**src/rtl/deser_stream.sv**
```systemverilog
// deser_stream: packs LANES-bit input beats into WIDTH-bit words.
// Frames may end early, which yields a partial word. Both sides use
// valid/ready handshakes.
//
// Parameters:
//   WIDTH      output word width; must be a multiple of LANES
//   LANES      bits per input beat (1..WIDTH)
//   MSB_FIRST  1: first beat lands at the MSB end; 0: first beat lands at the LSB end
//
// Ports:
//   clk_i             clock; all logic on the rising edge
//   srst_i            synchronous active-high reset
//   data_i            input beat
//   data_val_i        beat valid
//   data_last_i       last beat of the frame (qualified by data_val_i)
//   data_ready_o      block can accept a beat (registered state only)
//   deser_data_o      assembled word; unfilled positions are zero
//   deser_cnt_o       number of valid bits in deser_data_o
//   deser_data_val_o  output word valid (registered)
//   deser_ready_i     downstream accepts the word
module deser_stream #(
  parameter int unsigned WIDTH     = 16,
  parameter int unsigned LANES     = 1,
  parameter int unsigned MSB_FIRST = 1
) (
  input  logic                           clk_i,
  input  logic                           srst_i,
  input  logic [LANES-1:0]               data_i,
  input  logic                           data_val_i,
  input  logic                           data_last_i,
  output logic                           data_ready_o,
  output logic [WIDTH-1:0]               deser_data_o,
  output logic [$clog2(WIDTH+1)-1:0]     deser_cnt_o,
  output logic                           deser_data_val_o,
  input  logic                           deser_ready_i
);

  localparam int unsigned Beats = WIDTH / LANES;
  localparam int unsigned CntW  = $clog2(WIDTH + 1);
  localparam int unsigned BeatW = (Beats > 1) ? $clog2(Beats) : 1;
  localparam logic [BeatW-1:0] LastBeat = BeatW'(Beats - 1);

  logic [WIDTH-1:0] acc_q, acc_d;
  logic [BeatW-1:0] beat_q, beat_d;
  logic             pend_q, pend_d;
  logic [CntW-1:0]  pend_cnt_q, pend_cnt_d;
  logic [WIDTH-1:0] out_q, out_d;
  logic [CntW-1:0]  out_cnt_q, out_cnt_d;
  logic             out_val_q, out_val_d;

  logic             beat_fire;
  logic             out_fire;
  logic             word_done;
  logic             load_ok;
  logic [WIDTH-1:0] beat_word;
  logic [WIDTH-1:0] acc_new;
  logic [CntW-1:0]  cnt_new;

  assign data_ready_o     = ~pend_q;
  assign deser_data_o     = out_q;
  assign deser_cnt_o      = out_cnt_q;
  assign deser_data_val_o = out_val_q;

  assign beat_fire = data_val_i & ~pend_q;
  assign out_fire  = out_val_q & deser_ready_i;
  assign word_done = beat_fire & ((beat_q == LastBeat) | data_last_i);
  // The output register can take a new word if it is empty or is being drained this cycle.
  assign load_ok   = ~out_val_q | out_fire;

  // Unfilled positions of acc_q are always zero, so OR-ing in the shifted beat is enough.
  always_comb begin
    beat_word = '0;
    if (MSB_FIRST != 0) begin
      beat_word = (WIDTH'(data_i) << (WIDTH - LANES)) >> (32'(beat_q) * LANES);
    end else begin
      beat_word = WIDTH'(data_i) << (32'(beat_q) * LANES);
    end
  end

  assign acc_new = acc_q | beat_word;
  assign cnt_new = CntW'((32'(beat_q) + 32'd1) * LANES);

  always_comb begin
    acc_d      = acc_q;
    beat_d     = beat_q;
    pend_d     = pend_q;
    pend_cnt_d = pend_cnt_q;
    out_d      = out_q;
    out_cnt_d  = out_cnt_q;
    out_val_d  = out_val_q;

    if (out_fire) begin
      out_val_d = 1'b0;
    end

    // A pending word is parked in the accumulator; move it out as soon as the output drains.
    if (pend_q && out_fire) begin
      out_d     = acc_q;
      out_cnt_d = pend_cnt_q;
      out_val_d = 1'b1;
      pend_d    = 1'b0;
      acc_d     = '0;
    end

    // beat_fire implies !pend_q, so this never collides with the drain above.
    if (beat_fire) begin
      if (word_done) begin
        beat_d = '0;
        if (load_ok) begin
          out_d     = acc_new;
          out_cnt_d = cnt_new;
          out_val_d = 1'b1;
          acc_d     = '0;
        end else begin
          acc_d      = acc_new;
          pend_d     = 1'b1;
          pend_cnt_d = cnt_new;
        end
      end else begin
        acc_d  = acc_new;
        beat_d = beat_q + 1'b1;
      end
    end
  end

  always_ff @(posedge clk_i) begin
    if (srst_i) begin
      acc_q      <= '0;
      beat_q     <= '0;
      pend_q     <= 1'b0;
      pend_cnt_q <= '0;
      out_q      <= '0;
      out_cnt_q  <= '0;
      out_val_q  <= 1'b0;
    end else begin
      acc_q      <= acc_d;
      beat_q     <= beat_d;
      pend_q     <= pend_d;
      pend_cnt_q <= pend_cnt_d;
      out_q      <= out_d;
      out_cnt_q  <= out_cnt_d;
      out_val_q  <= out_val_d;
    end
  end

endmodule

```
**config.mk**
```make
export PLATFORM = asap7
export DESIGN_NAME = deser_stream
export DESIGN_NICKNAME = d
export VERILOG_FILES = /design/src/rtl/deser_stream.sv
export SDC_FILE = /design/constraint.sdc
export NUM_CORES = 1
export LEC_CHECK = 0
export CAP_MARGIN = 5
export CORE_MARGIN = 2
export CORE_UTILIZATION = 45
export CORNER = BC
export CTS_BUF_LIST = BUFx8_ASAP7_75t_R BUFx16f_ASAP7_75t_R
export DETAILED_ROUTE_END_ITERATION = 8
export DONT_BUFFER_PORTS = 1
export GPL_TIMING_DRIVEN = 0
export PLACE_DENSITY_LB_ADDON = 0.12
export SLEW_MARGIN = 30
export SYNTH_ARGS = -nofsm -noshare
export SYNTH_HDL_FRONTEND = slang
export SYNTH_SLANG_ARGS = --single-unit
```
**constraint.sdc**
```tcl
# times in ps, capacitances in fF
create_clock -name clk_i -period 540 [get_ports clk_i]
set_input_delay 27 -clock clk_i [delete_from_list [all_inputs] [get_ports clk_i]]
set_output_delay 27 -clock clk_i [all_outputs]
set_load 0.5 [all_outputs]
```
---- Word-level counts from Yosys, hierarchy flattened ----
Cells that the tools add are included.
cells by class
  reduce and logical (&&, ||, !) cells .... 3
  shift-type cells ........................ 1
  mux-type cells .......................... 22
  bitwise gates (word level) .............. 9
  add/subtract/negate cells ............... 2
  equal/unequal tests ..................... 1
operator list
  operator             count
  $mux 16              8
  $mux 5               4
  $or 16x16->16        1
  $shr 16x4->16        1
  $mux 1               9
  $add 4x1->5 const B  1
  $add 4x1->4 const B  1
  $eq 4x4->1 const B   1
  $mux 4               1
  $and 1x1->1          3
  $not 1->1            3
  $reduce_and 3->1     1
  $or 1x1->1           2
  $reduce_bool 2->1    1
  $logic_and 1x1->1    1
storage, ports and cells
  output and inout port bits .............. 23
  register bits after elaboration ......... 48
  word-level logic and storage cells ...... 45
  input bits .............................. 6

---- Depth between registers and ports, before layout ----
Gate-level depths: netlist of the first run.
  word-level depth ........................ 6
  depth in mapped cells ................... 6

---- Worst setup path before layout of the first run ----
OpenSTA, ideal clock, no wires.
  path type ............................... flip-flop to flip-flop
  start ................................... reg beat_q[1]
  end ..................................... reg out_q[0] (netlist: deser_data_o[0])
  setup time .............................. 14.5 ps
  setup slack ............................. 360.9 ps
  path buffers ............................ 1
  stages on the path, launching flop included .. 6
  data arrival time ....................... 164.6 ps
  path through ............................ DFFHQNx1 > OR4x2 > BUFx6f > OR5x1 > AO221x1 > OAI21x1
between the ends
  longest elaborated chain between the ends .. 5
  elaborated cells on any way between the ends .. 8
  those cells by class .................... eq/ne: 1; shift: 1; mux: 3; bitwise: 3
RTL lines
  item                                         RTL line  text
  start: declaration                           44        logic [BeatW-1:0] beat_q, beat_d;
  start signal: assignment                     137       beat_q <= beat_d;
  $shr 16x4->16 or $eq 4x4->1 (tied branches)  74, 66
  $or 16x16->16 or $or 1x1->1 (tied branches)  80, 66
  $mux 16 or $and 1x1->1 (tied branches)       109, 66
  $mux 16 *                                    107       if (word_done) begin
  $mux 16 *                                    106       if (beat_fire) begin
  end signal: assignment                       140       out_q <= out_d;
  end: declaration                             47        logic [WIDTH-1:0] out_q, out_d;
Every way passes the cells marked *; elsewhere a longest branch is shown, timed or not.
A chain may end at the register's enable or synchronous reset.

---- Worst setup path in the final report of the first run ----
  start ................................... reg beat_q[1]
  end ..................................... reg out_q[6] (netlist: deser_data_o[6])
The elaborated chain is that of the path after synthesis.

==> summary.txt, run 1 <==
Run status
  • Status: completed

CTS
  • Inserted Clock Buffers: 5
  • Post-CTS Setup Inserts: 0
  • Clock-pin slew on the worst setup and hold paths: 15 ps
  • Hold_buf cts: 0
  • H-tree depth: 2
  • CTS sink count: 48
  • CTS Buffer Depth: 2
  • CTS Root Cell: BUFx8
  • Clock latency on the worst-skew pair: 37 ps
  • CTS tree: done
  • # resized after CTS: 0

Pwr
  • Max rail drop VDD: 1.57 mV
  • Overall Power: 262 uW
  • Leakage: 0.0250 uW
  • Power density over the cells: 6330 nW/um2

Detailed routing
  • Via count: 2674
  • Starting DRT DRC Count: 75
  • DRT Pass-1 Iters: 3
  • M2 wire length: 327 um
  • DR WL M3: 390 um
  • Avg Vias per Cell: 7.35
  • DRC viols: 0
  • M4 WL: 70 um
  • Drt wl/cell: 2.23 um
  • DRT Wirelength: 811 um
  • Final ANT Viol Nets: 0

STA
  • F_max: 5.28 GHz
  • Worst slew margin: 84.0%
  • Max Slew Vio Count: 0
  • Fin crit period: 190 ps
  • WHS: 5.12 ps
  • TNS Setup: 0 ps
  • Final critical-path share of the clock period: 35.1%
  • Slew @ Worst Pin: 51.4 ps
  • Final Skew: 2.00 ps
  • Final setup fails: 0
  • Final hold vios: 0
  • RSZ-0062 raised after global routing: no

Cells and area
  • Diodes inserted: 0
  • Filler Cells Inserted: 430
  • Final design instance area without fill: 41.4 um2
  • Synth-to-layout area growth: 8.07%
  • Number of nets in the final layout: 303
  • Share of cells above drive strength 1: 33.9%

Global route
  • First-pass GRT wire length: 1.27 mm
  • Vias in the first global route: 2467
  • Largest net degree at the start of global routing: 15
  • Total congestion overflow: 0
  • GR Util All Layers: 5.55%

Floorplan
  • IO Count: 29
  • Core area: 81.3 um2
  • Chip width: 13.2 um
  • Core Rows: 33
  • Chip height: 13.2 um
  • Starting Density: 47.1%
  • Die area: 175 um2

Logic synthesis
  • Main synth FF type: DFFHQNx1
  • Top cell type's share of synthesized area: 36.5%
  • Ys Warns: 1
  • Synth top area cells: DFFHQNx1 37%, AO31x2 4.9%, INVx1 4.7%
  • FFs w/ async S/R, synth: 0%
  • Synthesized cell area: 38.3 um2
  • Top-count cell post-synth: DFFHQNx1
  • FF+latch count, synth: 48
  • Synth Instances: 290
  • Commonest cells in the netlist: 48 x DFFHQNx1, 41 x INVx1, 16 x AND2x2, 16 x BUFx2, 15 x OA21x2
  • Syn Nets: 296
  • Yosys top cell by area: DFFHQNx1
  • Netlist cell types: 38
  • Register area share after synthesis: 36.5%
  • Synth Area per Inst: 0.132 um2

Worst setup path
  • Crit path DAT: 220 ps
  • CP Capture Type: flop
  • Delay-heaviest family, CP: simple AND/OR/NAND/NOR gates
  • Startpoint type of the worst setup path: flop
  • Peak fanout along the critical path: 10
  • WS Path Type: reg2reg
  • Crit path buf inv count: 1
  • Crit path largest cell delay: 48 ps
  • CP Cell Sequence: OR4x2 > AOI211x1 > BUFx3 > AND3x1 > AO221x2
  • Crit path required time: 571 ps
  • Slowest CP cell: DFFHQNx1

Placement
  • Port bufs: 0
  • Final HPWL DP: 599 um
  • Placed Area: 40.2 um2
  • GPL Wtd Cong: 0.565

Min path
  • Hold Crit Class: in2reg

Run
  • Max_cap viols: 0
[flip-flops by register name, indices dropped and copies added (netlist names)]
name              count
beat_q                4
pend_q                1
pend_cnt_q            5
acc_q                16
deser_data_o         16
deser_cnt_o           5
deser_data_val_o      1
[metal layers]
layer  share of wire [%]  up-vias  track usage [%]
M6                     0        0                0
M1                     -     1045                -
M2                    40     1490             12.4
M5                   2.7        0             1.50
M7                     0        -                0
M4                   8.6       19             1.94
M3                    48      120             11.1
[area by class of cell]
type | count | area [um2] | area share [%]
flip-flops and latches | 48 | 14.0 | 33.8
inverters | 43 | 1.91 | 4.61
clock inverters | 2 | 0.117 | 0.282
well taps | 66 | 1.92 | 4.65
plain buffers | 22 | 1.81 | 4.37
multi-input cells | 177 | 20.6 | 49.7
clock buffers | 6 | 1.05 | 2.54
[worst paths after layout]
check,startpoint,endpoint,slack [ps],cells past startpoint
max,beat_q[1],deser_data_o[6],350,5
max reg2reg,beat_q[1],deser_data_o[6],350,5
min,data_last_i,beat_q[0],5,3
min reg2reg,deser_data_o[7],deser_data_o[7],35,1
[through the flow]
step,setup slack [ps],utilization (%),std cells
after floorplan,361,-,290
after global placement,348,49.5,356
after detailed placement,347,49.5,356
after CTS,352,50.9,364
after global routing,346,50.9,364
final,350,50.9,364
[placed cells by master, fill, tap and decap left out, types with 11 or more instances in the layout]
master	instances
DFFHQNx1	48
INVx1	41
BUFx2	16
AND2x2	16
OA21x2	15
AND3x1	12
NAND2x1	11
AOI21x1	11
AO221x1	11
[cells by family (layout without fill, tap and decap cells)]
| family | after synthesis | after routing | synth area share, % |
|---|---|---|---|
| and+or+nand+nor | 84 | 84 | 20.9 |
| AOI/OAI and AO/OA | 91 | 91 | 32.0 |
| xor gates and xnor gates | 2 | 2 | 0.837 |
| DFF | 48 | 48 | 36.5 |
| buffers and inverters | 65 | 73 | 9.71 |
[worst register-to-register path: stages, from the launching register on]
cell and delay [ps]:
DFFHQNx1 48, OR4x2 43, AOI211x1 26, BUFx3 29, AND3x1 22, AO221x2 16
[where the power goes]
part	internal, uW	switching, uW	total [uW]
sequential	136	0.738	136
clock	51.6	46.3	97.8
combinational	9.75	18.2	28.0
total	197	65.2	262
(Power assumes the default switching activity.)
==> run 2, diff against run 1 <==
ABC_AREA = 1   (was unset)
clock period = 175 ps   (was 540 ps; I/O delays follow)
==> run 2 against run 1 <==
The flow now finishes with violations (setup timing). Global-route usage barely moved. Wire length fell by 4.2%. Total power rose to 3.2 times the previous value. Highest routed layer unchanged.
==> summary.txt, run 2 <==
Worst setup path
  • Startpoint type of the worst setup path: flop
  • WS Path Type: reg2reg
  • R2R setup slack: -0.2 ps (-351 ps)
  • Peak fanout along the critical path: 7 (-3)
  • Worst r2r src: pend_q
  • RR Endpoint: deser_data_o[9]
  • Crit path DAT: 201 ps (-19 ps)
  • Reg2reg path depth: 7 (+2)
  • CP Capture Type: flop
  • Crit path required time: 201 ps (-370 ps)

Placement
  • GPL Wtd Cong: 0.553 (-2.2%)
  • Port bufs: 0 (unchanged)
  • Placed Area: 41.8 um2 (+3.9%)
  • Final HPWL DP: 551 um (-8.0%)

STA
  • Max Slew Vio Count: 0 (unchanged)
  • Final setup fails: 2 (+2)
  • Worst Slack Setup Final: -0.220 ps (-351 ps)
  • Final Skew: 2.29 ps (+0.281 ps)
  • F_max: 5.71 GHz (+8.2%)
  • TNS Setup: -0.363 ps (-0.363 ps)
  • RSZ-0062 raised after global routing: yes
  • WHS: 2.82 ps (-2.30 ps)
  • Fin crit period: 175 ps (-14.3 ps)
  • Final hold vios: 0 (unchanged)
  • Slew @ Worst Pin: 56.2 ps (+4.89 ps)
  • Worst slew margin: 82.4% (-1.5 points)
  • Final critical-path share of the clock period: 100% (+65 points)

Detailed routing
  • DRC viols: 0 (unchanged)
  • Via count: 2618 (-2.1%)
  • Final ANT Viol Nets: 0 (unchanged)
  • M2 wire length: 329 um (+0.61%)
  • Drt wl/cell: 1.80 um (-19%)
  • M4 WL: 58 um (-17%)
  • DR WL M3: 367 um (-5.9%)
  • Starting DRT DRC Count: 66 (-12%)
  • Avg Vias per Cell: 6.06 (-18%)
  • DRT Wirelength: 777 um (-4.2%)
  • DRT Pass-1 Iters: 2 (-1)

Floorplan
  • Starting Density: 46.2% (-0.95 points)
  • Core Rows: 34 (+3.0%)
  • IO Count: 29 (unchanged)
  • Chip height: 13.4 um (+0.95%)
  • Core area: 85.3 um2 (+4.9%)
  • Chip width: 13.4 um (+0.95%)
  • Die area: 178 um2 (+1.9%)

Cells and area
  • Final design instance area without fill: 46.9 um2 (+13%)
  • Number of nets in the final layout: 369 (+22%)
  • Synth-to-layout area growth: 19.1%
  • Finished Core Util: 55.0% (+4.1 points)
  • Share of cells above drive strength 1: 44.0% (+10 points)
  • Commonest non-fill, non-tap cell in the layout: AND2x2
  • Diodes inserted: 0 (unchanged)
  • Most frequent cells in the layout: 50 x AND2x2, 49 x INVx1, 44 x DFFHQNx1, 42 x AOI21x1, 21 x OAI21x1

Min path
  • Hold Crit Start: data_i
  • Hold path cells: 4 (+1)
  • Hold Crit Class: in2reg
  • Hold Path Sink: deser_data_o[0]

Logic synthesis
  • Netlist cell types: 22 (-42%)
  • Syn Nets: 333 (+13%)
  • Synth top area cells: DFFHQNx1 36%, AOI21x1 12%, AND2x2 11%
  • Yosys top cell by area: DFFHQNx1
  • Synthesized cell area: 39.4 um2 (+2.7%)
  • FF+latch count, synth: 48 (unchanged)
  • Main synth FF type: DFFHQNx1
  • Synth Instances: 327 (+13%)
  • Register area share after synthesis: 35.6% (-0.97 points)
  • Top cell type's share of synthesized area: 35.6% (-0.97 points)
  • Commonest cells in the netlist: 51 x AND2x2, 51 x INVx1, 48 x DFFHQNx1
  • Ys Warns: 1 (unchanged)
  • Synth Area per Inst: 0.120 um2 (-8.9%)
  • FFs w/ async S/R, synth: 0% (unchanged)

Pwr
  • Leakage: 0.0333 uW (+33%)
  • Overall Power: 843 uW (+220%)
  • Max rail drop VDD: 4.62 mV (+190%)
  • Power density over the cells: 18000 nW/um2 (+180%)

CTS
  • CTS sink count: 48 (unchanged)
  • CTS Root Cell: BUFx8
  • H-tree depth: 2 (unchanged)
  • CTS tree: done
  • Clock latency on the worst-skew pair: 38 ps (about the same)
  • CTS Buffer Depth: 2 (unchanged)
  • Inserted Clock Buffers: 5 (unchanged)
  • Clock-pin slew on the worst setup and hold paths: 13 ps (about the same)

Run
  • Max_cap viols: 0 (unchanged)

Run status
  • Failing checks: setup timing
  • Status: finished, violations left

Global route
  • Total congestion overflow: 0 (unchanged)
  • GR Util All Layers: 5.51% (-0.043 points)
  • Vias in the first global route: 2534 (+2.7%)
  • Largest net degree at the start of global routing: 14 (-1)
  • First-pass GRT wire length: 1.27 mm (unchanged)
-- run 2: changes by cell type in the layout (fill, tap and decap cells not counted), sizes merged, moves of 10 or more --
cell,previous run,this run
AOI21,11,42
OAI21,2,21
NAND2,11,38
AND4,10,0
INV,45,55
AND2,16,51
AO221,17,0
BUF,28,50
-- run 2: what timing repair did --
| action | 4_1_cts | 5_1_grt |
|---|---|---|
| pin swaps | 16 | 12 |
| hold endpoints to repair | 10 | 0 |
| endpoints found under the setup margin | 37 | 35 |
| setup buffers | 13 | 8 |
| gates cloned | 2 | 0 |
| hold buffers | 7 | 0 |
| resized for setup | 29 | 8 |
-- run 2: area by class of cell --
class	instances	area (um2)
buffer	14	1.55
clock buffer	6	1.05
timing repair buffer	30	2.80
clock inverter	2	0.0875
inverter	53	2.48
tap	68	1.98
sequential	48	14.1
multi-input combinational	211	22.9
fill	453	38.4
-- run 2: how the worst max path moves through the flow --
stage          startpoint                to  slack [ps]  depth (start not counted)
2_1_floorplan   beat_q[0]   deser_data_o[7]          -7                          7
3_3_place_gp    beat_q[0]   deser_data_o[6]         -21                          7
3_5_place_dp    beat_q[0]          acc_q[5]         -19                          6
4_1_cts         beat_q[3]  deser_data_o[15]          -4                          8
5_1_grt            pend_q   deser_data_o[6]          -8                          7
6_report           pend_q   deser_data_o[9]        -0.2                          7
-- run 2: logic make-up (layout without fill, tap and decap cells) --
| group | count (synthesis) | after routing | synth area share, % |
|---|---|---|---|
| AOI/OAI and AO/OA | 91 | 91 | 25.8 |
| xor gates and xnor gates | 3 | 3 | 1.22 |
| buffers and inverters | 68 | 105 | 9.89 |
| DFF | 48 | 48 | 35.6 |
| and+or+nand+nor | 117 | 117 | 27.6 |
-- run 2: stage by stage --
| stage | cells | setup slack [ps] |
|---|---|---|
| after detailed placement | 395 | -19.4 |
| after global placement | 395 | -20.8 |
| after global routing | 432 | -7.99 |
| after CTS | 425 | -4.38 |
| after floorplan | 327 | -6.59 |
| final | 432 | -0.220 |
-- run 2: worst max-delay path, cell delays in order, from the launching register on --
cell	delay, ps
DFFHQNx2	54
AND2x4	23
INVx5	8
NOR2x2	10
AOI21x1	24
BUFx6f	22
NAND2x1	9
AOI21x1	9
-- run 2: where the power goes --
group,total [uW],switching [uW],internal (uW)
Sequential,426,3.64,423
Combinational,121,74.5,46.6
Clock,295,137,158
-- run 2: per-layer routing --
metal  up-vias  part of all wire [%]  track usage, %
M1        1090                     -               -
M2        1406                    42            12.2
M3          99                    47            11.1
M4          23                   7.5            1.93
M5           0                   2.8            1.38
M6           0                     0               0
M7           -                     0               0
==> run 3, diff against run 2 <==
==> constraint.sdc (replaced) <==
# times in ps, capacitances in fF
create_clock -name clk_i -period 175 [get_ports clk_i]
set_input_delay 35 -clock clk_i [delete_from_list [all_inputs] [get_ports clk_i]]
set_output_delay 35 -clock clk_i [all_outputs]
set_load 0.5 [all_outputs]
==> run 3 against run 2 <==
The run now ends clean. Worst setup slack gained 0.90 ps. Critical path depth is the same. Cell count shrank 1.9%. Clock skew shrank 0.20 ps. Die area is the same. Total power shrank 0.53%. Non-clock buffer count shrank 8. Largest cell class unchanged. Hold slack gained 4.5 ps. Clock-buffer cell count is the same.
==> summary.txt, run 3 (synthesis gave the netlist of run 2 again) <==
Detailed routing
  • DRC viols: 0 (unchanged)
  • Starting DRT DRC Count: 52 (-21%)
  • Via count: 2575 (-1.6%)
  • DRT Wirelength: 771 um (-0.77%)
  • Final ANT Viol Nets: 0 (unchanged)
  • Drt wl/cell: 1.82 um (+1.1%)
  • DRT Pass-1 Iters: 2 (unchanged)
  • Avg Vias per Cell: 6.07 (+0.21%)

Pwr
  • Overall Power: 838 uW (-0.53%)
  • Max rail drop VDD: 4.60 mV (-0.50%)
  • Leakage: 0.0328 uW (-1.6%)
  • Power density over the cells: 18100 nW/um2 (+0.85%)

STA
  • Final critical-path share of the clock period: 99.6% (-0.52 points)
  • RSZ-0062 raised after global routing: yes
  • Slew @ Worst Pin: 56.2 ps (-0.0206 ps)
  • Max Slew Vio Count: 0 (unchanged)
  • WHS: 7.30 ps (+4.48 ps)
  • F_max: 5.74 GHz (+0.52%)
  • Final setup fails: 0 (-2)
  • Final hold vios: 0 (unchanged)
  • Worst Slack Setup Final: 0.683 ps (+0.902 ps)
  • Worst slew margin: 82.4% (about the same)
  • Final Skew: 2.08 ps (-0.203 ps)
  • Fin crit period: 174 ps (-0.902 ps)

Worst setup path
  • Crit path launch: pend_q
  • Crit path required time: 201 ps (about the same)
  • CP Capture Type: flop
  • Worst setup path endpoint: deser_data_o[9]
  • Crit path largest cell delay: 54 ps (about the same)
  • CP Cell Sequence: AND2x4 > INVx5 > NOR2x2 > AOI21x1 > BUFx6f > NAND2x1 > AOI21x1
  • Cell mode on critical path: AOI21x1
  • Peak fanout along the critical path: 7 (unchanged)
  • RR Endpoint: deser_data_o[9]
  • R2R setup slack: 0.7 ps (about the same)
  • Crit path DAT: 200 ps (about the same)
  • Slowest CP cell: DFFHQNx2
  • Startpoint type of the worst setup path: flop
  • WS Path Type: reg2reg
  • Reg2reg path depth: 7 (unchanged)
  • Worst r2r src: pend_q

Min path
  • Hold Crit Class: in2reg

Cells and area
  • Most frequent cells in the layout: 50 x AND2x2, 49 x INVx1, 44 x DFFHQNx1, 42 x AOI21x1, 21 x OAI21x1
  • Share of cells above drive strength 1: 42.7% (-1.3 points)
  • Filler Cells Inserted: 452 (-0.22%)
  • Fin cells: 424 (-1.9%)
  • Commonest non-fill, non-tap cell in the layout: AND2x2
  • Number of nets in the final layout: 361 (-2.2%)
  • Synth-to-layout area growth: 17.5%
  • Diodes inserted: 0 (unchanged)

Run status
  • Status: completed

CTS
  • H-tree depth: 2 (unchanged)
  • CTS Buffer Depth: 2 (unchanged)
  • Clock-pin slew on the worst setup and hold paths: 13 ps (about the same)
  • CTS sink count: 48 (unchanged)
  • Inserted Clock Buffers: 5 (unchanged)
  • CTS tree: done
  • CTS Root Cell: BUFx8
  • Clock latency on the worst-skew pair: 37 ps (about the same)

Global route
  • GR Util All Layers: 5.47% (-0.038 points)
  • Global Route M4 Usage: 2.04% (+0.11 points)
  • Largest net degree at the start of global routing: 14 (unchanged)
  • Vias in the first global route: 2501 (-1.3%)
  • Routing usage on M2: 12.1% (-0.079 points)
  • GR Util M3: 10.9% (-0.20 points)
  • Most used routing layer: M2
  • Total congestion overflow: 0 (unchanged)
  • First-pass GRT wire length: 1.26 mm (-1.0%)

Floorplan
  • Starting Density: 46.2% (unchanged)
  • Die area: 178 um2 (unchanged)
  • Chip height: 13.4 um (unchanged)
  • Core area: 85.3 um2 (unchanged)
  • Chip width: 13.4 um (unchanged)
  • IO Count: 29 (unchanged)
  • Core Rows: 34 (unchanged)

Placement
  • Port bufs: 0 (unchanged)
  • GPL Wtd Cong: 0.553 (unchanged)
  • Placed Cells: 395 (unchanged)
  • Dpl ws: -19.4 ps (unchanged)
  • Final HPWL DP: 551 um (unchanged)

Run
  • Max_cap viols: 0 (unchanged)
[run 3: changes by cell type in the layout (fill, tap and decap cells not counted)]
cell / delta
BUFx4f: -1
BUFx2: -6
BUFx3: -1
[run 3: power breakdown]
part / switching (uW) / internal (uW)
combinational: 72.9 / 43.3
sequential: 3.65 / 423
clock: 137 / 158
total: 214 / 624
[run 3: worst min-delay path by stage]
stage / from / end / slack [ps] / cells after the start
2_1_floorplan: pend_cnt_q[4] / pend_cnt_q[4] / 35 / 1
3_3_place_gp: pend_cnt_q[1] / pend_cnt_q[1] / 36 / 1
3_5_place_dp: pend_cnt_q[1] / pend_cnt_q[1] / 36 / 1
4_1_cts: deser_ready_i / pend_q / 7 / 2
5_1_grt: deser_ready_i / pend_q / 6 / 2
6_report: deser_ready_i / pend_q / 7 / 2
[run 3: critical path: cells and delay by family, from the launching register on]
family          cells  cell delay [ps]
flops               1               54
buf+inv             2               29
simple gates        3               42
compound gates      2               32
[run 3: routing by layer]
layer,wire (um),up-vias
M1,-,1074
M2,322,1373
M3,364,105
M4,61,23
M5,23,0
M6,0,0
M7,0,-
[run 3: final cells by class]
type | instances | area, um2 | share of cell area (%)
buffer | 14 | 1.55 | 3.34
clock buffer | 6 | 1.05 | 2.27
clock inverter | 2 | 0.0875 | 0.189
inverter | 53 | 2.48 | 5.36
multi-input combinational | 211 | 22.9 | 49.5
sequential | 48 | 14.1 | 30.4
tap | 68 | 1.98 | 4.29
timing repair buffer | 22 | 2.16 | 4.67
[run 3: timing repair]
action / CTS / global route
endpoints found under the setup margin: 37 / 34
cloned: 2 / 0
hold buffers: 0 / 0
pin swaps: 16 / 13
setup buffers: 13 / 7
resized for setup: 29 / 6
[run 3: metrics by stage]
step / area (um2) / TNS, ps / util, %
2_1_floorplan: 39.8 / -166 / -
3_3_place_gp: 41.8 / -604 / 49.0
6_report: 46.2 / 0 / 54.2
4_1_cts: 45.4 / -45.9 / 53.3
3_5_place_dp: 41.8 / -597 / 49.0
5_1_grt: 46.2 / -120 / 54.2
